$ cat src/rtl/dma_seq.sv
// dma_seq -- single-channel DMA run sequencer.
//
// The CPU loads four registers while the channel is idle:
//   AC  address counter, WC word counter, WR word register, CR termination mode.
// A start pulse launches a run. Each word is requested on the bus (REQ) and,
// once acknowledged, both counters advance. The following cycle (CHECK)
// samples the external terminal-count flag. If the flag is set, a one-cycle
// completion pulse (FIN) follows. An abort drops the run immediately.
//
// Ports:
//   clk        rising-edge clock
//   rst_n      asynchronous active-low reset
//   wr_en      CPU register write strobe (honoured only in IDLE)
//   wr_sel     write target: 00 AC, 01 WC, 10 WR, 11 CR
//   din        write data (CR takes din[1:0])
//   start      single-cycle run request
//   abort      terminates an active run
//   xfer_ack   bus acknowledge for the current word
//   done       terminal-count flag from the downstream done generator
//   AC/WC/WR   8-bit registers
//   CR         2-bit termination mode
//   WCin       sticky word-counter carry, cleared by each start
//   xfer_req   bus transfer request (REQ state)
//   busy       run active (REQ or CHECK)
//   irq        one-cycle completion pulse (FIN state)

module dma_seq (
   input  logic       clk,
   input  logic       rst_n,
   input  logic       wr_en,
   input  logic [1:0] wr_sel,
   input  logic [7:0] din,
   input  logic       start,
   input  logic       abort,
   input  logic       xfer_ack,
   input  logic       done,
   output logic [7:0] AC,
   output logic [7:0] WC,
   output logic [7:0] WR,
   output logic [1:0] CR,
   output logic       WCin,
   output logic       xfer_req,
   output logic       busy,
   output logic       irq
);

   typedef enum logic [1:0] {
      IDLE  = 2'd0,
      REQ   = 2'd1,
      CHECK = 2'd2,
      FIN   = 2'd3
   } state_t;

   state_t     state;
   state_t     state_nxt;
   logic [7:0] ac_nxt;
   logic [7:0] wc_nxt;
   logic [7:0] wr_nxt;
   logic [1:0] cr_nxt;
   logic       wcin_nxt;

   // State and register bank. Reset clears everything at once, so a run
   // interrupted by reset leaves no trace and cannot produce an irq.
   always_ff @(posedge clk or negedge rst_n) begin
      if (!rst_n) begin
         state <= IDLE;
         AC    <= 8'h00;
         WC    <= 8'h00;
         WR    <= 8'h00;
         CR    <= 2'b00;
         WCin  <= 1'b0;
      end else begin
         state <= state_nxt;
         AC    <= ac_nxt;
         WC    <= wc_nxt;
         WR    <= wr_nxt;
         CR    <= cr_nxt;
         WCin  <= wcin_nxt;
      end
   end

   // Next-state and register update logic. The handshake outputs are
   // decoded purely from the state, so they drop as soon as the state
   // register is reset. Abort is tested before ack/done so that an aborted
   // cycle never advances the counters.
   always_comb begin
      state_nxt = state;
      ac_nxt    = AC;
      wc_nxt    = WC;
      wr_nxt    = WR;
      cr_nxt    = CR;
      wcin_nxt  = WCin;
      xfer_req  = 1'b0;
      busy      = 1'b0;
      irq       = 1'b0;

      case (state)
         IDLE: begin
            // A write wins over a simultaneous start.
            if (wr_en) begin
               case (wr_sel)
                  2'b00:   ac_nxt = din;
                  2'b01:   wc_nxt = din;
                  2'b10:   wr_nxt = din;
                  default: cr_nxt = din[1:0];
               endcase
            end else if (start) begin
               wcin_nxt  = 1'b0;
               state_nxt = REQ;
            end
         end

         REQ: begin
            xfer_req = 1'b1;
            busy     = 1'b1;
            if (abort) begin
               state_nxt = IDLE;
            end else if (xfer_ack) begin
               ac_nxt = AC + 8'd1;
               wc_nxt = WC + 8'd1;
               // Carry is sticky: only a wrap sets it, nothing in the run clears it.
               if (WC == 8'hFF) begin
                  wcin_nxt = 1'b1;
               end
               state_nxt = CHECK;
            end
         end

         CHECK: begin
            busy = 1'b1;
            if (abort) begin
               state_nxt = IDLE;
            end else if (done) begin
               state_nxt = FIN;
            end else begin
               state_nxt = REQ;
            end
         end

         FIN: begin
            irq       = 1'b1;
            state_nxt = IDLE;
         end

         default: begin
            state_nxt = IDLE;
         end
      endcase
   end

endmodule

$ cat config.mk
export PLATFORM = asap7
export DESIGN_NAME = dma_seq
export DESIGN_NICKNAME = d
export VERILOG_FILES = /design/src/rtl/dma_seq.sv
export SDC_FILE = /design/constraint.sdc
export NUM_CORES = 1
export LEC_CHECK = 0
export BUFFER_PORTS_ARGS = -buffer_cell BUFx2_ASAP7_75t_R
export CELL_PAD_IN_SITES_DETAIL_PLACEMENT = 1
export CELL_PAD_IN_SITES_GLOBAL_PLACEMENT = 1
export CORE_ASPECT_RATIO = 1.25
export CORE_MARGIN = 1
export CORE_UTILIZATION = 38
export CORNER = BC
export CTS_BUF_LIST = BUFx16f_ASAP7_75t_R
export CTS_CLUSTER_DIAMETER = 25
export DETAILED_ROUTE_END_ITERATION = 16
export HOLD_SLACK_MARGIN = 10.0
export PLACE_DENSITY_LB_ADDON = 0.1
export SKIP_LAST_GASP = 1
export SYNTH_ARGS = -nofsm -noshare
export SYNTH_HDL_FRONTEND = slang
export SYNTH_SLANG_ARGS = --single-unit
$ cat constraint.sdc
# times in ps, capacitances in fF
create_clock -name clk -period 350 [get_ports clk]
set_input_delay 0 -clock clk [delete_from_list [all_inputs] [get_ports clk]]
set_output_delay 0 -clock clk [all_outputs]
set_load 3 [all_outputs]
; ---- Word-level counts from Yosys, hierarchy flattened
; Cells that the tools add are included.
[word_totals]
regBits = 29
output_inout_bits = 30
wordCells = 61
[op_classes]
addsub = 2
n_eq_ne = 15
n_mux = 26
n_bitwise = 1
reduce_logical = 11
[ops]
columns = op, n
row1 = $mux 8, 8
row2 = $pmux 8 s2, 2
row3 = $add 8x1->8 const B, 2
row4 = $mux 2, 6
row5 = $ne 2x2->1 const B, 6
row6 = $reduce_and 5->1, 2
row7 = $reduce_and 3->1, 3
row8 = $eq 8x8->1 const B, 1
row9 = $mux 1, 8
row10 = $pmux 2 s4, 1
row11 = $eq 2x2->1 const B, 3
row12 = $reduce_and 6->1, 1
row13 = $eq 2x1->1 const B, 2
row14 = $logic_not 2->1, 2
row15 = $ne 2x1->1 const B, 2
row16 = $ne 3x3->1 const B, 1
row17 = $reduce_or 3->1, 1
row18 = $pmux 1 s2, 1
row19 = $reduce_bool 2->1, 1
row20 = $reduce_or 2->1, 1
row21 = $not 1->1, 1

; ---- Depth between registers and ports, before layout
; Gate-level depths: netlist of the first run.
[depth]
word_depth = 5
depth_mapped = 6
depth_no_buf = 5

; ---- Least setup slack after synthesis of the first run
; No wires, ideal clock.
[synth_path]
kind = register to register
start = reg WC[0]
end = reg WC[6]
setup_time_ps = 15.5
arrival_ps = 160.1
path_slack_ps = 174.4
stages_incl_launch_ff = 5
n_path_buf = 0
cell_sequence = DFFASRHQNx1 -> OR4x1 -> OA211x2 -> OR5x1 -> AOI22x1
[synth_via]
elab_chain_cells = 4
[synth_rtl]
columns = element, line
row1 = "start, declared", 38  ; output logic [7:0] WC,
row2 = "start signal, assigned", 75  ; WC <= wc_nxt;
row3 = $add 8x1->8, 120  ; wc_nxt = WC + 8'd1;
row4 = $mux 8, 118  ; end else if (xfer_ack) begin
row5 = $mux 8, 116  ; if (abort) begin
row6 = $pmux 8 s2, 97  ; case (state)
; No other way between the ends. The select of a mux whose other input is x is not followed.
; A chain may end at the register's enable or synchronous reset.

; ---- Worst setup path after layout of the first run
[layout_path]
start = reg state[1]
end = out xfer_req
[layout_via]
elab_chain_cells = 2
[layout_rtl]
columns = element, line
row1 = "start, declared", 54  ; state_t state;
row2 = "start signal, assigned", 73  ; state <= state_nxt;
row3 = $eq 2x1->1, 97
row4 = $mux 1, 97
row5 = "end, declared", 42  ; output logic xfer_req,
; No other way between the ends.

==> results of run 1 <==
==> layer usage <==
layer  up-vias  global-route usage
M5           0             0.03003
M2        1371              0.1711
M3         150              0.1735
M1         956                   -
M6           0                   0
M7           -                   0
M4          36             0.01891
==> layout make-up <==
type | count | share of cell area
tap | 70 | 0.05376
timing repair buffer | 81 | 0.1563
tie | 29 | 0.03341
inverter | 37 | 0.04531
sequential | 29 | 0.2896
clock buffer | 5 | 0.04224
clock inverter | 3 | 0.004608
multi-input combinational | 133 | 0.3748
==> power by group through the flow <==
stage / clock [µW] / combinational, µW / sequential [µW]
floorplan: 0 / 208 / 211
detailed placement: 0 / 263 / 225
CTS: 195 / 276 / 223
finish: 194 / 275 / 223
global placement: 0 / 262 / 225
global route: 201 / 288 / 227
==> how the worst max path moves through the flow <==
| stage | endpoint | depth (start not counted) | slack [ps] | start |
|---|---|---|---|---|
| after floorplan | WC[6] | 4 | 174 | WC[0] |
| after global placement | AC[4] | 4 | 123 | state[1] |
| after detailed placement | AC[4] | 4 | 120 | state[1] |
| after CTS | xfer_req | 3 | 105 | state[1] |
| after global routing | xfer_req | 3 | 94 | state[1] |
| final | xfer_req | 3 | 105 | state[1] |
==> cell families (layout without fill, tap and decap cells) <==
group | count (synthesis) | after routing | synth area share
other | 1 | 29 | 0.001530
and+or+nand+nor | 70 | 70 | 0.2489
xor gates and xnor gates | 1 | 1 | 0.005609
AOI/OAI and AO/OA | 62 | 62 | 0.2432
buffers and inverters | 52 | 126 | 0.1163
DFF | 29 | 29 | 0.3845
==> worst max-delay path, delay by kind of cell (launching register included) <==
| kind | cells | cell delay, ps |
|---|---|---|
| flip-flops | 1 | 87 |
| buffers and inverters | 2 | 58 |
| AND/OR/NAND/NOR | 1 | 62 |
==> Yosys cell counts, types with 2 or more instances <==
cell type / count / area (µm²)
OR5x1: 10 / 1.166
OAI21x1: 4 / 0.4666
DFFASRHQNx1: 29 / 10.99
AND4x1: 7 / 0.7144
OR2x2: 3 / 0.2624
OA21x2: 4 / 0.4082
BUFx2: 8 / 0.5832
AO22x1: 15 / 1.968
AOI211x1: 2 / 0.3499
NOR2x1: 16 / 1.400
AOI21x1: 2 / 0.2333
OR4x1: 10 / 1.021
AO32x1: 3 / 0.3499
INVx1: 35 / 1.531
AND3x1: 9 / 0.7873
BUFx8: 2 / 0.3499
AO21x1: 22 / 1.925
OA211x2: 7 / 0.8165
AND5x1: 5 / 0.5832
BUFx6f: 4 / 0.5832
NAND2x1: 3 / 0.2624
OR3x1: 3 / 0.2624
==> metrics by stage <==
step           worst slack, ps  area, µm²
2_1_floorplan            174.4      29.82
6_report                 105.0      37.97
3_5_place_dp             119.5      33.78
4_1_cts                  105.1      37.97
5_1_grt                  94.17      37.97
3_3_place_gp             123.1      33.78
==> repair_timing <==
action                    in CTS  in global routing
hold endpoints to repair      56                  0
hold buffers                  33                  0
setup buffers                  0                  0
==> registers in the layout, indices dropped and copies added, names as in the netlist <==
name   cells
AC         8
WC         8
WR         8
CR         2
state      2
WCin       1
==> reports/metrics.cfg, run 1 <==
[worst_setup_path]
r2r_slack_ps=110
worstSetupPathType=reg2out
arrival_ps=245
end_kind=output port
r2r_cells=5
crit_fanout=20
worstPathRequired_ps=350
path_cells=NAND2x1, INVx1, BUFx2
r2r_start=state[1]
crit_slowest_cell=DFFASRHQNx1
r2r-end=state[1]
start_kind=flip-flop
slowest_delay_ps=87

[timing]
rsz0062_at_grt=no
maxSlewHeadroom=0.6120
min_period_ps=245.0
whs_ps=11.30
setup_tns_ps=0
final-hold-violation-count=0
timing.final.max_slew_violations=0
max_freq_mhz=4081
fin_crit_sh=0.7001
setup_violations=0
tightest_slew_ps=124.2
finClkSkew_ps=2.249

[pwr]
cellInternalPower_uw=431.8
power.total_uw=691.9
switchingPower_uw=260.0
swShare=0.3758
combPwrFrac=0.397
power_frac_seq=0.322
pwr-share-clk=0.281
p_leak_uw=0.01760
power_density_nw_per_um2=18220
ir_drop_v=0.003489

[final_layout]
layout_common_cells=79 x BUFx2, 35 x INVx1, 29 x DFFASRHQNx1, 29 x TIEHIx1, 22 x AO21x1
syn_to_final_growth_pct=32.79
stdcell_count=387
final_common_cell=BUFx2
nNetsFinal=333
final_layout_size_suffix_gt1_frac=0.3470
multi_input_area_um2=14.23
ff_latch_area_um2=10.99
nFillCells=574
diodes=0
fin_util=0.5203

[clock_network]
cts_root_buf=BUFx16f
post_cts_resized=0
path_clk_slew_ps=8
cts_max_level=2
cts_sinks=29
numCtsBuffers=5
clk_latency_ps=31
clk_path_buf_depth=2
cts_tree=done

[status]
status=complete, no violations

[placement]
place.gp.congestion=0.5311
port_buffers=46
dp_hpwl_um=496.6
dp_cells=346

[yosys]
yosys_warnings=1
syn_inst=215
async_flop_share=1.000
synth.avg_cell_area_um2=0.1330
synth_cell_type_count=34
yosysSeqAreaShare=0.3845
syn_area_um2=28.59
ys.flop_type=DFFASRHQNx1
ys_ff_latch=29

[route]
drtAntennaViolNets=0
highest_layer=M5
wl_m2_um=272
routed_wl_um=726
m3_length_um=367
vias=2513
drt_iter0_drc=40
m4_length_um=54
route.detailed.drc=0
viasPerCell=6.494
dr.pass1.iters=3
routedWlPerCell_um=1.876

[die]
io_pins=47
design.die.area_um2=114.1
die_w_um=9.758
rows=35
start_util=0.3918
die_h_um=11.70
core_um2=72.97

[worst_hold_path]
min_to=WR[3]
hold_start=din[3]
min_path_cells=4
hp-class=in2reg

[job]
cap_violations=0

[grt]
grt_max_degree=30
grt_pass1_wl_um=1174
grt_pass1_vias=2419
overflow=0
grt_use_total=0.08105

(Power assumes the default switching activity.)
==> run 2: changes to the inputs <==
==> constraint.sdc (replaced) <==
# times in ps, capacitances in fF
create_clock -name clk -period 230 [get_ports clk]
set_input_delay 0 -clock clk [delete_from_list [all_inputs] [get_ports clk]]
set_output_delay 0 -clock clk [all_outputs]
set_load 3 [all_outputs]
==> run 2 against run 1 <==
Net effect: total power grew 52%; hold slack got worse by 0.86 ps; combinational power grew 52%; clock skew fell by 0.36 ps; non-clock buffer count unchanged; wire length fell by 2.3%; critical path depth unchanged; clock power increased by 51%; via count down 3.1%; flip-flop and latch count is the same; sequential share of layout area is 0.067 points lower; register-to-register slack lost 88 ps; critical endpoint unchanged; largest cell class unchanged; largest power group unchanged; highest routed layer unchanged.
==> reports/metrics.cfg, run 2 (synthesis results as in run 1) <==
[status]
status=complete, no violations

[worst_setup_path]
path_cells=NAND2x1, INVx1, BUFx2
r2r_slack_ps=23  ; -88 ps
arrival_ps=212  ; -33 ps
crit_fanout=13  ; -35%
path_buf_inv=2  ; unchanged
start_kind=flip-flop
crit_family=flip-flops
end_kind=output port
worstSetupPathType=reg2out
crit_slowest_cell=DFFASRHQNx1
worstPathRequired_ps=230  ; -120 ps
slowest_delay_ps=70  ; -17 ps

[clock_network]
path_clk_slew_ps=8  ; about the same
cts_setup_buffers=0  ; unchanged
cts_sinks=29  ; unchanged
cts_tree=done
cts-hold-fix-buffers=31  ; -6.1%
numCtsBuffers=5  ; unchanged
cts_max_level=2  ; unchanged
post_cts_resized=0  ; unchanged
cts_root_buf=BUFx16f
clk_path_buf_depth=2  ; unchanged
clk_latency_ps=31  ; about the same

[grt]
grt_use_total=0.07899  ; -0.002056
overflow=0  ; unchanged
grt_pass1_wl_um=1166  ; -0.68%
grt_max_degree=30  ; unchanged
grt_pass1_vias=2478  ; +2.4%

[timing]
setup_violations=0  ; unchanged
rsz0062_at_grt=no
final-hold-violation-count=0  ; unchanged
maxSlewHeadroom=0.6978  ; +0.08588
setup_tns_ps=0  ; unchanged
min_period_ps=212.4
timing.final.max_slew_violations=0  ; unchanged
finClkSkew_ps=1.885  ; -0.3642 ps
fin_crit_sh=0.9234
max_freq_mhz=4708
tightest_slew_ps=96.69  ; -27.48 ps

[die]
io_pins=47  ; unchanged
design.die.area_um2=114.1  ; unchanged
start_util=0.3918  ; unchanged
die_h_um=11.70  ; unchanged
core_um2=72.97  ; unchanged
rows=35  ; unchanged
die_w_um=9.758  ; unchanged

[final_layout]
fin_area_um2=38.05  ; +0.23%
final_common_cell=BUFx2
stdcell_count=387  ; unchanged
diodes=0  ; unchanged
largest_registers=AC x8, WC x8, WR x8
final_layout_size_suffix_gt1_frac=0.3470  ; unchanged
layout_common_cells=77 x BUFx2, 35 x INVx1, 29 x DFFASRHQNx1, 29 x TIEHIx1, 22 x AO21x1
syn_to_final_growth_pct=33.10
nNetsFinal=333  ; unchanged
fin_util=0.5215  ; +0.001199

[route]
vias=2435  ; -3.1%
drt_iter0_drc=31  ; -23%
routedWlPerCell_um=1.832  ; -2.3%
route.detailed.drc=0  ; unchanged
dr.pass1.iters=3  ; unchanged
routed_wl_um=709  ; -2.3%
drtAntennaViolNets=0  ; unchanged
viasPerCell=6.292  ; -3.1%

[placement]
place.gp.congestion=0.5331  ; +0.38%
dp_hpwl_um=506.4  ; +2.0%
port_buffers=46  ; unchanged
place_area_um2=34.02  ; +0.69%
dp_cells=348  ; +0.58%

[pwr]
ir_drop_v=0.006151  ; +76%
p_leak_uw=0.01792  ; +1.8%
power_density_nw_per_um2=27580  ; +51%

[job]
cap_violations=0  ; unchanged

[worst_hold_path]
hp-class=in2reg

run 2: changes by cell type in the layout (fill, tap and decap cells not counted):
cell / before / now
BUFx3: 2 / 3
BUFx6f: 0 / 1
BUFx2: 79 / 77
run 2: area by class of cell:
class | count | area, µm²
repair buffers | 81 | 6.022
flip-flops and latches | 29 | 10.99
clock inverters | 3 | 0.1750
inverters | 37 | 1.720
clock buffers | 5 | 1.604
well taps | 70 | 2.041
multi-input cells | 133 | 14.23
tie cells | 29 | 1.268
fillers | 554 | 34.92
run 2: power by group:
| group | switching [µW] | leakage, µW | internal, µW |
|---|---|---|---|
| sequential | 75.8 | 0.00330 | 264 |
| combinational | 226 | 0.0129 | 191 |
| clock | 91.5 | 0.00173 | 201 |
run 2: path summary, 6_finish.rpt:
kind	cells past startpoint	startpoint	end
worst max-delay path	3	state[1]	xfer_req
worst min-delay path	5	start	WCin
worst max register to register	5	state[1]	state[1]
worst min register to register	1	WC[6]	WC[6]
max in group asynchronous	4	rst_n	WCin
min in group asynchronous	4	rst_n	AC[3]
run 2: per-layer routing:
metal  vias to the layer above  wire length, µm  GRT usage
M3                         121              357     0.1708
M1                         956                -          -
M7                           -                0          0
M5                           0               30    0.02781
M6                           0                0          0
M2                        1323              273     0.1633
M4                          35               47    0.02136
run 2: per-stage QoR:
stage	total power, µW	setup WS [ps]	hold slack, ps
floorplan	637.1	54.42	-16.90
global placement	742.9	32.05	18.12
detailed placement	743.9	30.06	18.29
CTS	1055	16.05	10.20
global route	1084	8.714	11.15
finish	1049	17.61	10.45
run 2: worst register-to-register path: stages (launching register included):
cell and delay (ps):
DFFASRHQNx1 71, NAND2x1 43, INVx1 34, AO21x1 20, AND2x2 14, BUFx2 12
